[src/rtl/p_mul_pkg.sv]
// Shared definitions for the packed-multiply sequencer: one-hot pack widths and FSM encoding.
// No logic of its own; pw_ok() is a pure combinational helper.
// No flow control here; consumers apply these constants to their own handshakes.
package p_mul_pkg;

  // One-hot pack-width encodings as seen on req_pw / mul_pw
  localparam logic [4:0] PW_32 = 5'b00001;
  localparam logic [4:0] PW_16 = 5'b00010;
  localparam logic [4:0] PW_8  = 5'b00100;
  localparam logic [4:0] PW_4  = 5'b01000;
  localparam logic [4:0] PW_2  = 5'b10000;

  typedef enum logic [1:0] {
    IDLE = 2'd0,
    LO   = 2'd1,
    HI   = 2'd2,
    RSP  = 2'd3
  } state_e;

  // True when pw is exactly one-hot and that width is enabled in mask
  function automatic logic pw_ok(input logic [4:0] pw, input logic [4:0] mask);
    return (pw != 5'd0) && ((pw & (pw - 5'd1)) == 5'd0) && ((pw & ~mask) == 5'd0);
  endfunction

endpackage

[src/rtl/p_mul_wide.sv]
// Full 64-bit packed multiply built from two p_mul transactions (low half, then high half).
// Latency 3 cycles accept->rsp_valid with mul_ready held high; one request per 4 cycles.
// Backpressure: mul_valid waits indefinitely for mul_ready, rsp_* held until rsp_ready; req_ready only in IDLE.
// Optional pack-width checking is enabled by defining P_MUL_WIDE_ERR_EN.
module p_mul_wide
  import p_mul_pkg::*;
#(
  parameter logic [4:0] PW_MASK = 5'b11111
) (
  input  logic        clock,
  input  logic        reset,
  input  logic        req_valid,
  output logic        req_ready,
  input  logic [4:0]  req_pw,
  input  logic        req_clmul,
  input  logic [31:0] req_crs1,
  input  logic [31:0] req_crs2,
  output logic        mul_valid,
  input  logic        mul_ready,
  output logic        mul_l,
  output logic        mul_h,
  output logic        mul_clmul,
  output logic [4:0]  mul_pw,
  output logic [31:0] mul_crs1,
  output logic [31:0] mul_crs2,
  input  logic [31:0] mul_result,
  output logic        rsp_valid,
  input  logic        rsp_ready,
  output logic [31:0] rsp_lo,
  output logic [31:0] rsp_hi,
  output logic        rsp_err
);

`ifdef P_MUL_WIDE_ERR_EN
  localparam bit ERR_EN = 1'b1;
`else
  localparam bit ERR_EN = 1'b0;
`endif

  state_e      state_q, state_d;
  logic [4:0]  pw_q, pw_d;
  logic        clmul_q, clmul_d;
  logic [31:0] crs1_q, crs1_d;
  logic [31:0] crs2_q, crs2_d;
  logic [31:0] lo_q, lo_d;
  logic [31:0] hi_q, hi_d;
  logic        err_q, err_d;

  // Handshake and datapath outputs decode straight from registered state
  assign req_ready = (state_q == IDLE) && !reset;
  assign mul_valid = (state_q == LO) || (state_q == HI);
  assign mul_l     = (state_q == LO);
  assign mul_h     = !mul_l;
  assign mul_pw    = pw_q;
  assign mul_clmul = clmul_q;
  assign mul_crs1  = crs1_q;
  assign mul_crs2  = crs2_q;
  assign rsp_valid = (state_q == RSP);
  assign rsp_lo    = lo_q;
  assign rsp_hi    = hi_q;
  assign rsp_err   = err_q;

  // Next-state: latch request in IDLE, collect the two halves, then hold the response
  always_comb begin
    state_d = state_q;
    pw_d    = pw_q;
    clmul_d = clmul_q;
    crs1_d  = crs1_q;
    crs2_d  = crs2_q;
    lo_d    = lo_q;
    hi_d    = hi_q;
    err_d   = err_q;
    case (state_q)
      IDLE: begin
        if (req_valid && req_ready) begin
          pw_d    = req_pw;
          clmul_d = req_clmul;
          crs1_d  = req_crs1;
          crs2_d  = req_crs2;
          // Clear the result so a rejected width reports zeros
          lo_d    = 32'd0;
          hi_d    = 32'd0;
          err_d   = ERR_EN && !pw_ok(req_pw, PW_MASK);
          state_d = err_d ? RSP : LO;
        end
      end
      LO: begin
        if (mul_ready) begin
          lo_d    = mul_result;
          state_d = HI;
        end
      end
      HI: begin
        if (mul_ready) begin
          hi_d    = mul_result;
          state_d = RSP;
        end
      end
      RSP: begin
        if (rsp_ready) state_d = IDLE;
      end
      default: state_d = IDLE;
    endcase
  end

  // State and datapath registers; reset discards any partial result
  always_ff @(posedge clock or posedge reset) begin
    if (reset) begin
      state_q <= IDLE;
      pw_q    <= 5'd0;
      clmul_q <= 1'b0;
      crs1_q  <= 32'd0;
      crs2_q  <= 32'd0;
      lo_q    <= 32'd0;
      hi_q    <= 32'd0;
      err_q   <= 1'b0;
    end else begin
      state_q <= state_d;
      pw_q    <= pw_d;
      clmul_q <= clmul_d;
      crs1_q  <= crs1_d;
      crs2_q  <= crs2_d;
      lo_q    <= lo_d;
      hi_q    <= hi_d;
      err_q   <= err_d;
    end
  end

endmodule

[config.mk]
export PLATFORM = ihp-sg13g2
export DESIGN_NAME = p_mul_wide
export DESIGN_NICKNAME = d
export VERILOG_FILES = /design/src/rtl/p_mul_pkg.sv /design/src/rtl/p_mul_wide.sv
export SDC_FILE = /design/constraint.sdc
export NUM_CORES = 1
export LEC_CHECK = 0
export BUFFER_PORTS_ARGS = -buffer_cell sg13g2_buf_2
export CORE_UTILIZATION = 54
export DETAILED_ROUTE_END_ITERATION = 12
export HOLD_SLACK_MARGIN = 0.02
export PLACE_DENSITY_LB_ADDON = 0.05
export SYNTH_ARGS = -nofsm -noshare
export SYNTH_HDL_FRONTEND = slang
export SYNTH_SLANG_ARGS = --single-unit
[constraint.sdc]
create_clock -name clock -period 8.6 [get_ports clock]
set_input_delay 1.29 -clock clock [delete_from_list [all_inputs] [get_ports clock]]
set_output_delay 1.29 -clock clock [all_outputs]
set_load 0.005 [all_outputs]
[ihp-sg13g2_excerpts/config.mk]
# Excerpt of ihp-sg13g2/config.mk
# A value set with ?= is a default, which the design's own settings replace.
export DONT_USE_CELLS += \
sg13g2_lgcp_1 \
sg13g2_sighold \
sg13g2_slgcp_1 \
sg13g2_dfrbp_2
export MIN_ROUTING_LAYER    ?= Metal2
export MAX_ROUTING_LAYER    ?= Metal5
[ihp-sg13g2_excerpts/tech.lef]
# Excerpt of ihp-sg13g2/lef/sg13g2_tech.lef
LAYER Metal2
  TYPE ROUTING ;
  DIRECTION VERTICAL ;
  PITCH 0.48 ;
  WIDTH 0.20 ;
END Metal2
LAYER Metal3
  TYPE ROUTING ;
  DIRECTION HORIZONTAL ;
  PITCH 0.42 ;
  WIDTH 0.20 ;
END Metal3
LAYER Metal4
  TYPE ROUTING ;
  DIRECTION VERTICAL ;
  PITCH 0.48 ;
  WIDTH 0.20 ;
END Metal4
LAYER Metal5
  TYPE ROUTING ;
  DIRECTION HORIZONTAL ;
  PITCH 0.42 ;
  WIDTH 0.20 ;
END Metal5
# Excerpt of ihp-sg13g2/lef/sg13g2_stdcell.lef
SITE CoreSite
  CLASS CORE ;
  SIZE 0.48 BY 3.78 ;
END CoreSite
[ihp-sg13g2_excerpts/setRC.tcl]
# Excerpt of ihp-sg13g2/setRC.tcl
# Resistance in kohm and capacitance in pF, per um of wire. Final timing uses extracted values instead.
set_layer_rc -layer Metal2 -resistance 2.53519E-03 -capacitance 1.69121E-04
set_layer_rc -layer Metal3 -resistance 1.54329E-03 -capacitance 1.82832E-04
set_layer_rc -layer Metal4 -resistance 6.31424E-04 -capacitance 1.66454E-04
set_layer_rc -layer Metal5 -resistance 6.84051E-04 -capacitance 8.57431E-05
set_wire_rc -signal -resistance 2.07259E-03 -capacitance 1.73072E-04
set_wire_rc -clock -resistance 2.48603E-03 -capacitance 1.44812E-04
[ihp-sg13g2_excerpts/cells.lib]
/* Parts of the Liberty data used for synthesis and timing (excerpt, values as in the source).
   Cells: for some kinds of gate, the type with the most instances after synthesis (run 1). It also
   covers part of the worst setup path after synthesis (run 1). Delay tables are given for some arcs
   of that path. Everything else is left out. */
/* ihp-sg13g2/lib/sg13g2_stdcell_typ_1p20V_25C.lib */
library (sg13g2_stdcell_typ_1p20V_25C) {
  delay_model : table_lookup;
  capacitive_load_unit (1,pf);
  leakage_power_unit : "1pW";
  time_unit : "1ns";
  voltage_unit : "1V";
  input_threshold_pct_fall : 50;
  input_threshold_pct_rise : 50;
  nom_temperature : 25;
  nom_voltage : 1.2;
  output_threshold_pct_fall : 50;
  output_threshold_pct_rise : 50;
  slew_lower_threshold_pct_fall : 20;
  slew_lower_threshold_pct_rise : 20;
  slew_upper_threshold_pct_fall : 80;
  slew_upper_threshold_pct_rise : 80;
  operating_conditions (sg13g2_stdcell_typ_1p20V_25C) {
    process : 1;
    temperature : 25;
    voltage : 1.2;
  }
  lu_table_template (TIMING_DELAY_7x7ds1) {
    variable_1 : input_net_transition;
    variable_2 : total_output_net_capacitance;
  }
  cell (sg13g2_dfrbpq_1) {
    area : 48.9888;
    cell_leakage_power : 510.516;
    pin (Q) {
      direction : "output";
      function : "IQ";
    }
    pin (CLK) {
      direction : "input";
      capacitance : 0.00276968;
    }
    pin (D) {
      direction : "input";
      capacitance : 0.00141962;
    }
    pin (RESET_B) {
      direction : "input";
      capacitance : 0.00508666;
    }
    ff (IQ,IQN) {
      clear : "RESET_B'";
      clocked_on : "CLK";
      next_state : "D";
    }
  }
  cell (sg13g2_mux2_1) {
    area : 18.144;
    cell_leakage_power : 246.339;
    pin (X) {
      direction : "output";
      function : "(!S*A0)+(S*A1)";
    }
    pin (A0) {
      direction : "input";
      capacitance : 0.00278055;
    }
    pin (A1) {
      direction : "input";
      capacitance : 0.00288461;
    }
    pin (S) {
      direction : "input";
      capacitance : 0.00505031;
    }
  }
  cell (sg13g2_nand2_1) {
    area : 7.2576;
    cell_leakage_power : 81.2456;
    pin (Y) {
      direction : "output";
      function : "!(A*B)";
    }
    pin (A) {
      direction : "input";
      capacitance : 0.00288593;
    }
    pin (B) {
      direction : "input";
      capacitance : 0.00297812;
    }
  }
  cell (sg13g2_nor2b_1) {
    area : 9.072;
    cell_leakage_power : 130.258;
    pin (Y) {
      direction : "output";
      function : "!(A+!B_N)";
    }
    pin (A) {
      direction : "input";
      capacitance : 0.00292348;
    }
    pin (B_N) {
      direction : "input";
      capacitance : 0.00226593;
    }
  }
  cell (sg13g2_nor3_1) {
    area : 9.072;
    pin (Y) {
      direction : "output";
      function : "!(A+B+C)";
      timing () {
        related_pin : "C";
        timing_sense : negative_unate;
        timing_type : combinational;
        cell_rise (TIMING_DELAY_7x7ds1) {
          index_1 ("0.0186, 0.0966, 0.174, 0.3294, 0.6408, 1.263, 2.5074");
          index_2 ("0.001, 0.0234, 0.039, 0.0648, 0.108, 0.18, 0.3");
          values ( \
            "0.05497, 0.255903, 0.392517, 0.618077, 0.995398, 1.62475, 2.67217", \
            "0.079928, 0.28532, 0.42247, 0.648649, 1.02742, 1.6559, 2.70405", \
            "0.0963977, 0.315647, 0.452484, 0.678887, 1.0568, 1.68655, 2.73439", \
            "0.11943, 0.375461, 0.516709, 0.74326, 1.12112, 1.75048, 2.79877", \
            "0.152682, 0.473243, 0.633798, 0.873176, 1.25466, 1.88333, 2.93113", \
            "0.200094, 0.611651, 0.809913, 1.09075, 1.50509, 2.14683, 3.19143", \
            "0.268871, 0.802406, 1.05985, 1.41127, 1.91209, 2.6306, 3.7215" \
          );
        }
      }
    }
    pin (A) {
      direction : "input";
      capacitance : 0.00301098;
    }
    pin (B) {
      direction : "input";
      capacitance : 0.00302226;
    }
    pin (C) {
      direction : "input";
      capacitance : 0.00289876;
    }
  }
  cell (sg13g2_o21ai_1) {
    area : 9.072;
    cell_leakage_power : 126.64;
    pin (Y) {
      direction : "output";
      function : "!((A1+A2)*B1)";
    }
    pin (A1) {
      direction : "input";
      capacitance : 0.00337155;
    }
    pin (A2) {
      direction : "input";
      capacitance : 0.0033406;
    }
    pin (B1) {
      direction : "input";
      capacitance : 0.00320963;
    }
  }
}
# Word-level counts from Yosys, hierarchy flattened
# Index checks and enable logic that the tools add are counted.
# op_classes
mux,9
reduce_logical,12
eq_ne,7
# ops
op,n
32-bit one-hot mux with 2 select lines,2
32-bit two-way mux,2
2-bit two-way mux,4
2-bit one-hot mux with 4 select lines,1
3-bit AND reduction,2
2-bit == test (second input constant),2
2-bit by 1-bit inequality test with 1-bit output (second input constant),2
2-bit inequality test (second input constant),2
4-bit AND reduction,1
2-bit nonzero test,2
2-bit by 1-bit == test with 1-bit output (second input constant),1
1-bit logical AND,2
1-bit logical NOT,2
2-bit logical NOT,1
2-bit AND reduction,1
1-bit logical OR,1
# word_totals
reg_bits,136
out_inout_bits,140

# Logic depth before layout (Yosys ltp)
# Gate-level depths: netlist (run 1).
# depth
depth_word,5
depth_mapped,6
depth_no_buf,3

# Worst setup path before layout (run 1)
# OpenSTA, ideal clock, no wires.
# synth_path
kind,input port to output port
from,in reset
to,out req_ready
slack_ns,5.935
arrival_ns,1.375
t_required_ns,7.310
n_path_buf,0
stages,1
path_cell_list,nor3_1
# synth_via
elab_chain_cells,2
# synth_rtl
element,line_no,rtl
"start, declared",p_mul_wide.sv:11,"input logic reset,"
1-bit logical NOT (no line),--,
1-bit logical AND,p_mul_wide.sv:50,assign req_ready = (state_q == IDLE) && !reset;
"end, declared",p_mul_wide.sv:13,"output logic req_ready,"
# Every way passes these cells.

# Worst setup path after layout (run 1)
# Same ends and word-level chain as after synthesis.

# Use of the excerpt's cells after synthesis (run 1)
# synth_cell_usage
cell,n,area_um2
dfrbpq_1,136,6662.5
mux2_1,69,1251.9
nand2_1,67,486.3
o21ai_1,66,598.8
nor2b_1,65,589.7
nor3_1,1,9.1
other types (15),124,1525.3
total,528,11123.5

# Slew, load and delay along the worst setup path after synthesis (run 1)
# OpenSTA, ideal clock, no wires.
# synth_launch
kind,input port to output port
port_arrival_ns,1.2900
# synth_path_arcs
cell,arc,edge_in_out,input_slew_ns,fanout,output_load_pF,arc_delay_ns,t_out_ns
nor3_1,C->Y,fall->rise,0.0000,1,0.0050,0.0847,1.3747
# synth_capture
arrival_ns,1.3747
t_required_ns,7.3100
slack_ns,5.9353

==> results of run 1 <==
==> through the flow <==
step | hold WS [ns] | worst slack [ns] | utilization, %
floorplan | 0.290 | 4.78 | -
global placement | 0.292 | 5.76 | 66.1
detailed placement | 0.298 | 5.77 | 66.1
CTS | 0.305 | 5.77 | 73.9
global route | 0.320 | 5.72 | 73.9
finish | 0.304 | 5.77 | 73.9
==> cell usage in the layout (no fill, tap or decap) <==
| cell type | synthesis | layout |
|---|---|---|
| o21ai_1 | 66 | 66 |
| or3_2 | 1 | 1 |
| nor2_2 | 2 | 2 |
| nand2_1 | 67 | 67 |
| buf_16 | 8 | 16 |
| nor2b_1 | 65 | 65 |
| nand2b_2 | 1 | 1 |
| xor2_1 | 1 | 1 |
| dfrbpq_1 | 136 | 136 |
| tielo | 1 | 1 |
| buf_8 | 0 | 33 |
| nand2b_1 | 1 | 1 |
| mux2_2 | 1 | 1 |
| nand3_1 | 1 | 1 |
| inv_1 | 3 | 11 |
| buf_1 | 18 | 77 |
| a22oi_1 | 64 | 64 |
| mux2_1 | 69 | 69 |
| and2_1 | 3 | 3 |
| buf_2 | 17 | 245 |
| nor3_1 | 1 | 1 |
==> Yosys cell counts <==
library cell / count
a22oi_1: 64
nand2b_2: 1
nand3_1: 1
nor2b_1: 65
dfrbpq_1: 136
buf_16: 8
nand2_1: 67
or3_2: 1
and2_1: 3
buf_1: 18
nor2_2: 2
tielo: 1
buf_2: 17
buf_4: 2
inv_1: 3
mux2_2: 1
xor2_1: 1
mux2_1: 69
nand2b_1: 1
nor3_1: 1
o21ai_1: 66
==> layer usage <==
| layer | track usage [%] | up-vias |
|---|---|---|
| Metal5 | 0 | - |
| Metal2 | 26.6 | 2309 |
| Metal3 | 16.3 | 103 |
| Metal4 | 0.554 | 0 |
| Metal1 | - | 2628 |
==> cells by family (layout without fill, tap and decap cells) <==
family	Yosys count	count (layout)	synth area share [%]
AOI/OAI and AO/OA	130	130	11.6
xor gates and xnor gates	1	1	0.130
buffers and inverters	48	382	6.23
DFF	136	136	59.9
muxes	70	70	11.4
other	1	1	0.0652
and+or+nand+nor	142	142	10.6
==> worst max-delay path: cells and delay by family <==
kind	cells	cell delay, ns
and+or+nand+nor	1	0.08
buffers and inverters	2	0.17
==> how the worst min path moves through the flow <==
stage / from / to
2_1_floorplan: rsp_hi[0] / rsp_hi[0]
3_3_place_gp: rsp_hi[22] / rsp_hi[22]
3_5_place_dp: rsp_hi[9] / rsp_hi[9]
4_1_cts: rsp_hi[9] / rsp_hi[9]
5_1_grt: mul_crs1[0] / mul_crs1[0]
6_report: rsp_hi[12] / rsp_hi[12]
==> flip-flops by register name (all words and copies together) (netlist names) <==
register / cells
mul_clmul: 1
mul_crs1: 32
mul_crs2: 32
mul_pw: 5
rsp_hi: 32
rsp_lo: 32
state_q: 2
==> power by group through the flow <==
stage,Clock [W],Combinational (W),Sequential (W)
after detailed placement,0,0.000729,0.00142
after global routing,0.000824,0.000800,0.00144
final,0.000785,0.000723,0.00141
after global placement,0,0.000708,0.00141
after CTS,0.000791,0.000733,0.00141
after floorplan,0,0.000391,0.00140
==> area by class of cell <==
cell class                      count  area (um2)
Clock buffer                       49        1500
Sequential cell                   136        6660
Clock inverter                      8        43.5
Multi-Input combinational cell    343        3760
Fill cell                         831        5230
Inverter                            3        16.3
Tie cell                            1        7.26
Timing Repair Buffer              322        2780
==> run summary, run 1 <==
Critical Path Max Stage Delay = 0.10 ns
Slew HR = 89.6%
Metal2 Wirelength = 13,800 um
combinational share of power = 24.8%
placed inst area = 13,200 um2
worst setup path class = input pin to output pin
Initial Util = 55.6%
r2r endpoint = mul_crs2[3]
Tap Count = 0
Critical Path Slowest Stage Cell = buf_2
fmax = 0.354 GHz
Mapped Cells = 528
net switching power = 0.000706 W
hpwl dp = 20,200 um
highest metal used = Metal4
Final ANT Viol Nets = 0
setup repair bufs after CTS = 0
worst min-delay path category = flop to flop
worst r2r src = state_q[1]
area grow syn2layout = 32.8%
DR iter-0 viols = 257
clock buffer depth = 3
number of setup violations in the final report = 0
vias in the first global route = 5,339
peak supply drop = 2.37 mV
Chip Height = 179 um
Max FO, Critical Path = 3
Top Ports = 247
Synth top area share = 59.9%
Max Slew Vio Count = 0
Synth cell types = 21
Post-Synthesis Net Count = 635
all-layer global routing usage = 10.6%
Remaining DRCs = 0
CTS buffer count = 49
Avg Inst Size Synth = 21.1 um2
Core Region = 20,000 um2
Leakage = 465 nW
Clk pwr share = 26.9%
R2R Setup Slk = 6.92 ns
R2R cell count = 6
DR WL Metal3 = 10,900 um
CTS tree = done
GRT overflow = 0
RSZ-0062 raised after global routing = false
# port buffers = 245
hold_buf cts = 0
Fin. Hold Viols = 0
Area contributors post-synth = dfrbpq_1 60%, mux2_1 11%, a22oi_1 6.2%, o21ai_1 5.4%, nor2b_1 5.3%
largest area contributor in the synthesized netlist = dfrbpq_1
#FFs+latches synth = 136
Post-CTS Resized = 0
Worst-Margin Slew = 0.261 ns
antenna violations before repair = 0
Max-cap violations = 0
minimum clock period = 2.83 ns
crit end category = output pin
Clock Pin Slew Worst Setup and Hold Paths = 0.02 ns
clk sinks = 136
WL final = 25,600 um
hold path cells = 2
Crit path top cell by count = buf_2
vias post-DR = 5,040
Seq/Total Area, Yosys = 59.9%
largest net degree at the start of global routing = 17
Die X = 179 um
root buf cell = buf_8
htree depth = 5
failing checks = fanout limit
Final period util = 32.9%
share of cells above drive strength 1 = 34.7%
Power Dens Cells = 197 nW/um2
non-filler cells, final = 862
total power draw = 0.00292 W
Max Clock Skew = 0.0132 ns
WP data arrival = 1.54 ns
Clk Latency, worst-skew pair = 0.37 ns
Ys Warns = 1
Setup crit end = req_ready
Placer Congestion = 0.588
drt pass-1 iters = 5
CP Launch Type = input pin
fin nets = 963
Cells after DPL = 805
Rows = 37
CP cell instances = buf_2, nor3_1, buf_2
die area = 31,900 um2
fin area = 14,800 um2
Synth Cell Area = 11,100 um2
Sw Ratio = 24.2%
status = finished with violations
Routed wire per std cell = 29.7 um
Data required, critical path = 7.31 ns
sequential share of power = 48.3%
Metal4 Routed Length = 828 um
sum of negative setup slack = 0 ns
Int Pwr = 0.00221 W
max-fanout violation count = 1
diode count = 0
Worst Setup SP = reset
vias per inst = 5.85
first-pass GRT wire length = 38,100 um
(Power assumes the default switching activity.)
==> run 2, diff against run 1 <==
--- a/config.mk
+++ b/config.mk
@@ -6,7 +6,7 @@
 export NUM_CORES = 1
 export LEC_CHECK = 0
 export BUFFER_PORTS_ARGS = -buffer_cell sg13g2_buf_2
-export CORE_UTILIZATION = 54
+export CORE_UTILIZATION = 46
 export DETAILED_ROUTE_END_ITERATION = 12
 export HOLD_SLACK_MARGIN = 0.02
 export PLACE_DENSITY_LB_ADDON = 0.05
==> constraint.sdc (replaced) <==
create_clock -name clock -period 2.4 [get_ports clock]
set_input_delay 0.36 -clock clock [delete_from_list [all_inputs] [get_ports clock]]
set_output_delay 0.36 -clock clock [all_outputs]
set_load 0.005 [all_outputs]
==> run summary, run 2 (same netlist as run 1, synthesis figures left out) <==
status = finished with violations
failing checks = fanout limit
WL final = 25,800 um (+0.74%)
htree depth = 5 (unchanged)
WP data arrival = 1.14 ns (-0.40 ns)
vias post-DR = 5,031 (-0.18%)
Layout Utilization = 63.2% (-11 points)
worst min-delay path category = input pin to flop
first-pass GRT wire length = 38,700 um (+1.4%)
post-route setup slack = 0.895 ns (-4.88 ns)
minimum clock period = 1.50 ns
diode count = 0 (unchanged)
DR iter-0 viols = 266 (+3.5%)
Fin. Hold Viols = 0 (unchanged)
hold_buf cts = 0 (unchanged)
Tap Count = 0 (unchanged)
fmax = 0.664 GHz
Clock Pin Slew Worst Setup and Hold Paths = 0.03 ns (about the same)
root buf cell = buf_8
Post-CTS Resized = 0 (unchanged)
worst setup path class = flop to output pin
Routed wire per std cell = 29.8 um (+0.27%)
Top Ports = 247 (unchanged)
non-filler cells, final = 866 (+0.46%)
Final ANT Viol Nets = 0 (unchanged)
vias in the first global route = 5,374 (+0.66%)
all-layer global routing usage = 9.41% (-1.2 points)
commonest non-fill, non-tap cell in the layout = buf_2
die area = 36,300 um2 (+14%)
Final period util = 62.7%
CP Launch Type = flop
CTS buffer count = 49 (unchanged)
drt pass-1 iters = 4 (-1)
peak supply drop = 9.95 mV (+320%)
Worst-Margin Slew = 0.234 ns (-0.0273 ns)
Clk Latency, worst-skew pair = 0.37 ns (about the same)
area grow syn2layout = 33.2%
RSZ-0062 raised after global routing = false
Leakage = 658 nW (+41%)
largest net degree at the start of global routing = 17 (unchanged)
Core Region = 23,400 um2 (+17%)
Remaining DRCs = 0 (unchanged)
Rows = 40 (+8.1%)
max-fanout violation count = 1 (unchanged)
clk sinks = 136 (unchanged)
number of setup violations in the final report = 0 (unchanged)
CTS tree = done
GRT overflow = 0 (unchanged)
clock buffer depth = 3 (unchanged)
Max FO, Critical Path = 8 (+5)
Cells after DPL = 809 (+0.50%)
Max Clock Skew = 0.0109 ns (-0.00228 ns)
fin nets = 967 (+0.42%)
FILL cells = 1,182 (+42%)
Power Dens Cells = 703 nW/um2 (+260%)
setup repair bufs after CTS = 0 (unchanged)
antenna violations before repair = 0 (unchanged)
Placer Congestion = 0.590 (+0.37%)
hpwl dp = 20,700 um (+2.5%)
Slew HR = 90.7% (+1.1 points)
vias per inst = 5.81 (-0.64%)
Data required, critical path = 2.04 ns (-5.27 ns)
DP Worst Slack = 0.867 ns (-4.90 ns)
sum of negative setup slack = 0 ns (unchanged)
most frequent cells in the layout = 247 x buf_2, 136 x dfrbpq_1, 78 x buf_1
Max Slew Vio Count = 0 (unchanged)
Die X = 191 um (+6.7%)
Initial Util = 47.5% (-8.2 points)
crit end category = output pin
# port buffers = 245 (unchanged)
Chip Height = 191 um (+6.7%)
share of cells above drive strength 1 = 35.0% (+0.30 points)
Max-cap violations = 0 (unchanged)
run 2: changes by cell type in the layout (fill, tap and decap cells not counted), sizes merged:
cell / change
buf: +4
run 2: layer usage:
layer	routed length (um)	track usage (%)	vias to the layer above
Metal5	3	0	-
Metal4	572	0.123	2
Metal3	12100	15.7	100
Metal2	13100	22.5	2291
Metal1	-	-	2638
run 2: path summary, 6_finish.rpt:
| kind | from | to | slack (ns) | cells after the start |
|---|---|---|---|---|
| min in group asynchronous | reset | rsp_lo[3] | 0.29 | 2 |
| setup / recovery | state_q[1] | mul_valid | 0.90 | 4 |
| hold / removal | req_crs2[23] | mul_crs2[23] | 0.19 | 2 |
| max in group asynchronous | reset | mul_crs2[8] | 1.35 | 5 |
| hold reg to reg | rsp_hi[12] | rsp_hi[12] | 0.30 | 2 |
| setup reg to reg | state_q[0] | rsp_lo[17] | 0.92 | 7 |
run 2: final cells by class:
cell class / instances / area (um2) / area share, %
multi-input combinational: 343 / 3760 / 25.4
clock buffer: 49 / 1500 / 10.1
clock inverter: 8 / 43.5 / 0.294
tie: 1 / 7.26 / 0.0490
timing repair buffer: 326 / 2820 / 19.0
sequential: 136 / 6660 / 45.0
inverter: 3 / 18.1 / 0.122
run 2: stage by stage:
stage | total power, W | hold slack (ns) | cell area (um2)
finish | 0.0104 | 0.191 | 14800
global route | 0.0110 | 0.161 | 14800
CTS | 0.0105 | 0.167 | 14800
detailed placement | 0.00768 | 0.297 | 13300
global placement | 0.00762 | 0.293 | 13300
floorplan | 0.00638 | 0.290 | 11100
run 2: report_power, final:
part	internal, W	switching [W]
Sequential	0.00459	0.000459
Clock	0.00198	0.000819
Combinational	0.00136	0.00122
Total	0.00793	0.00249
run 2: critical path: stages (launching register included):
cell and delay (ns):
dfrbpq_1 0.18, buf_1 0.17, buf_1 0.20, xor2_1 0.14, buf_2 0.09
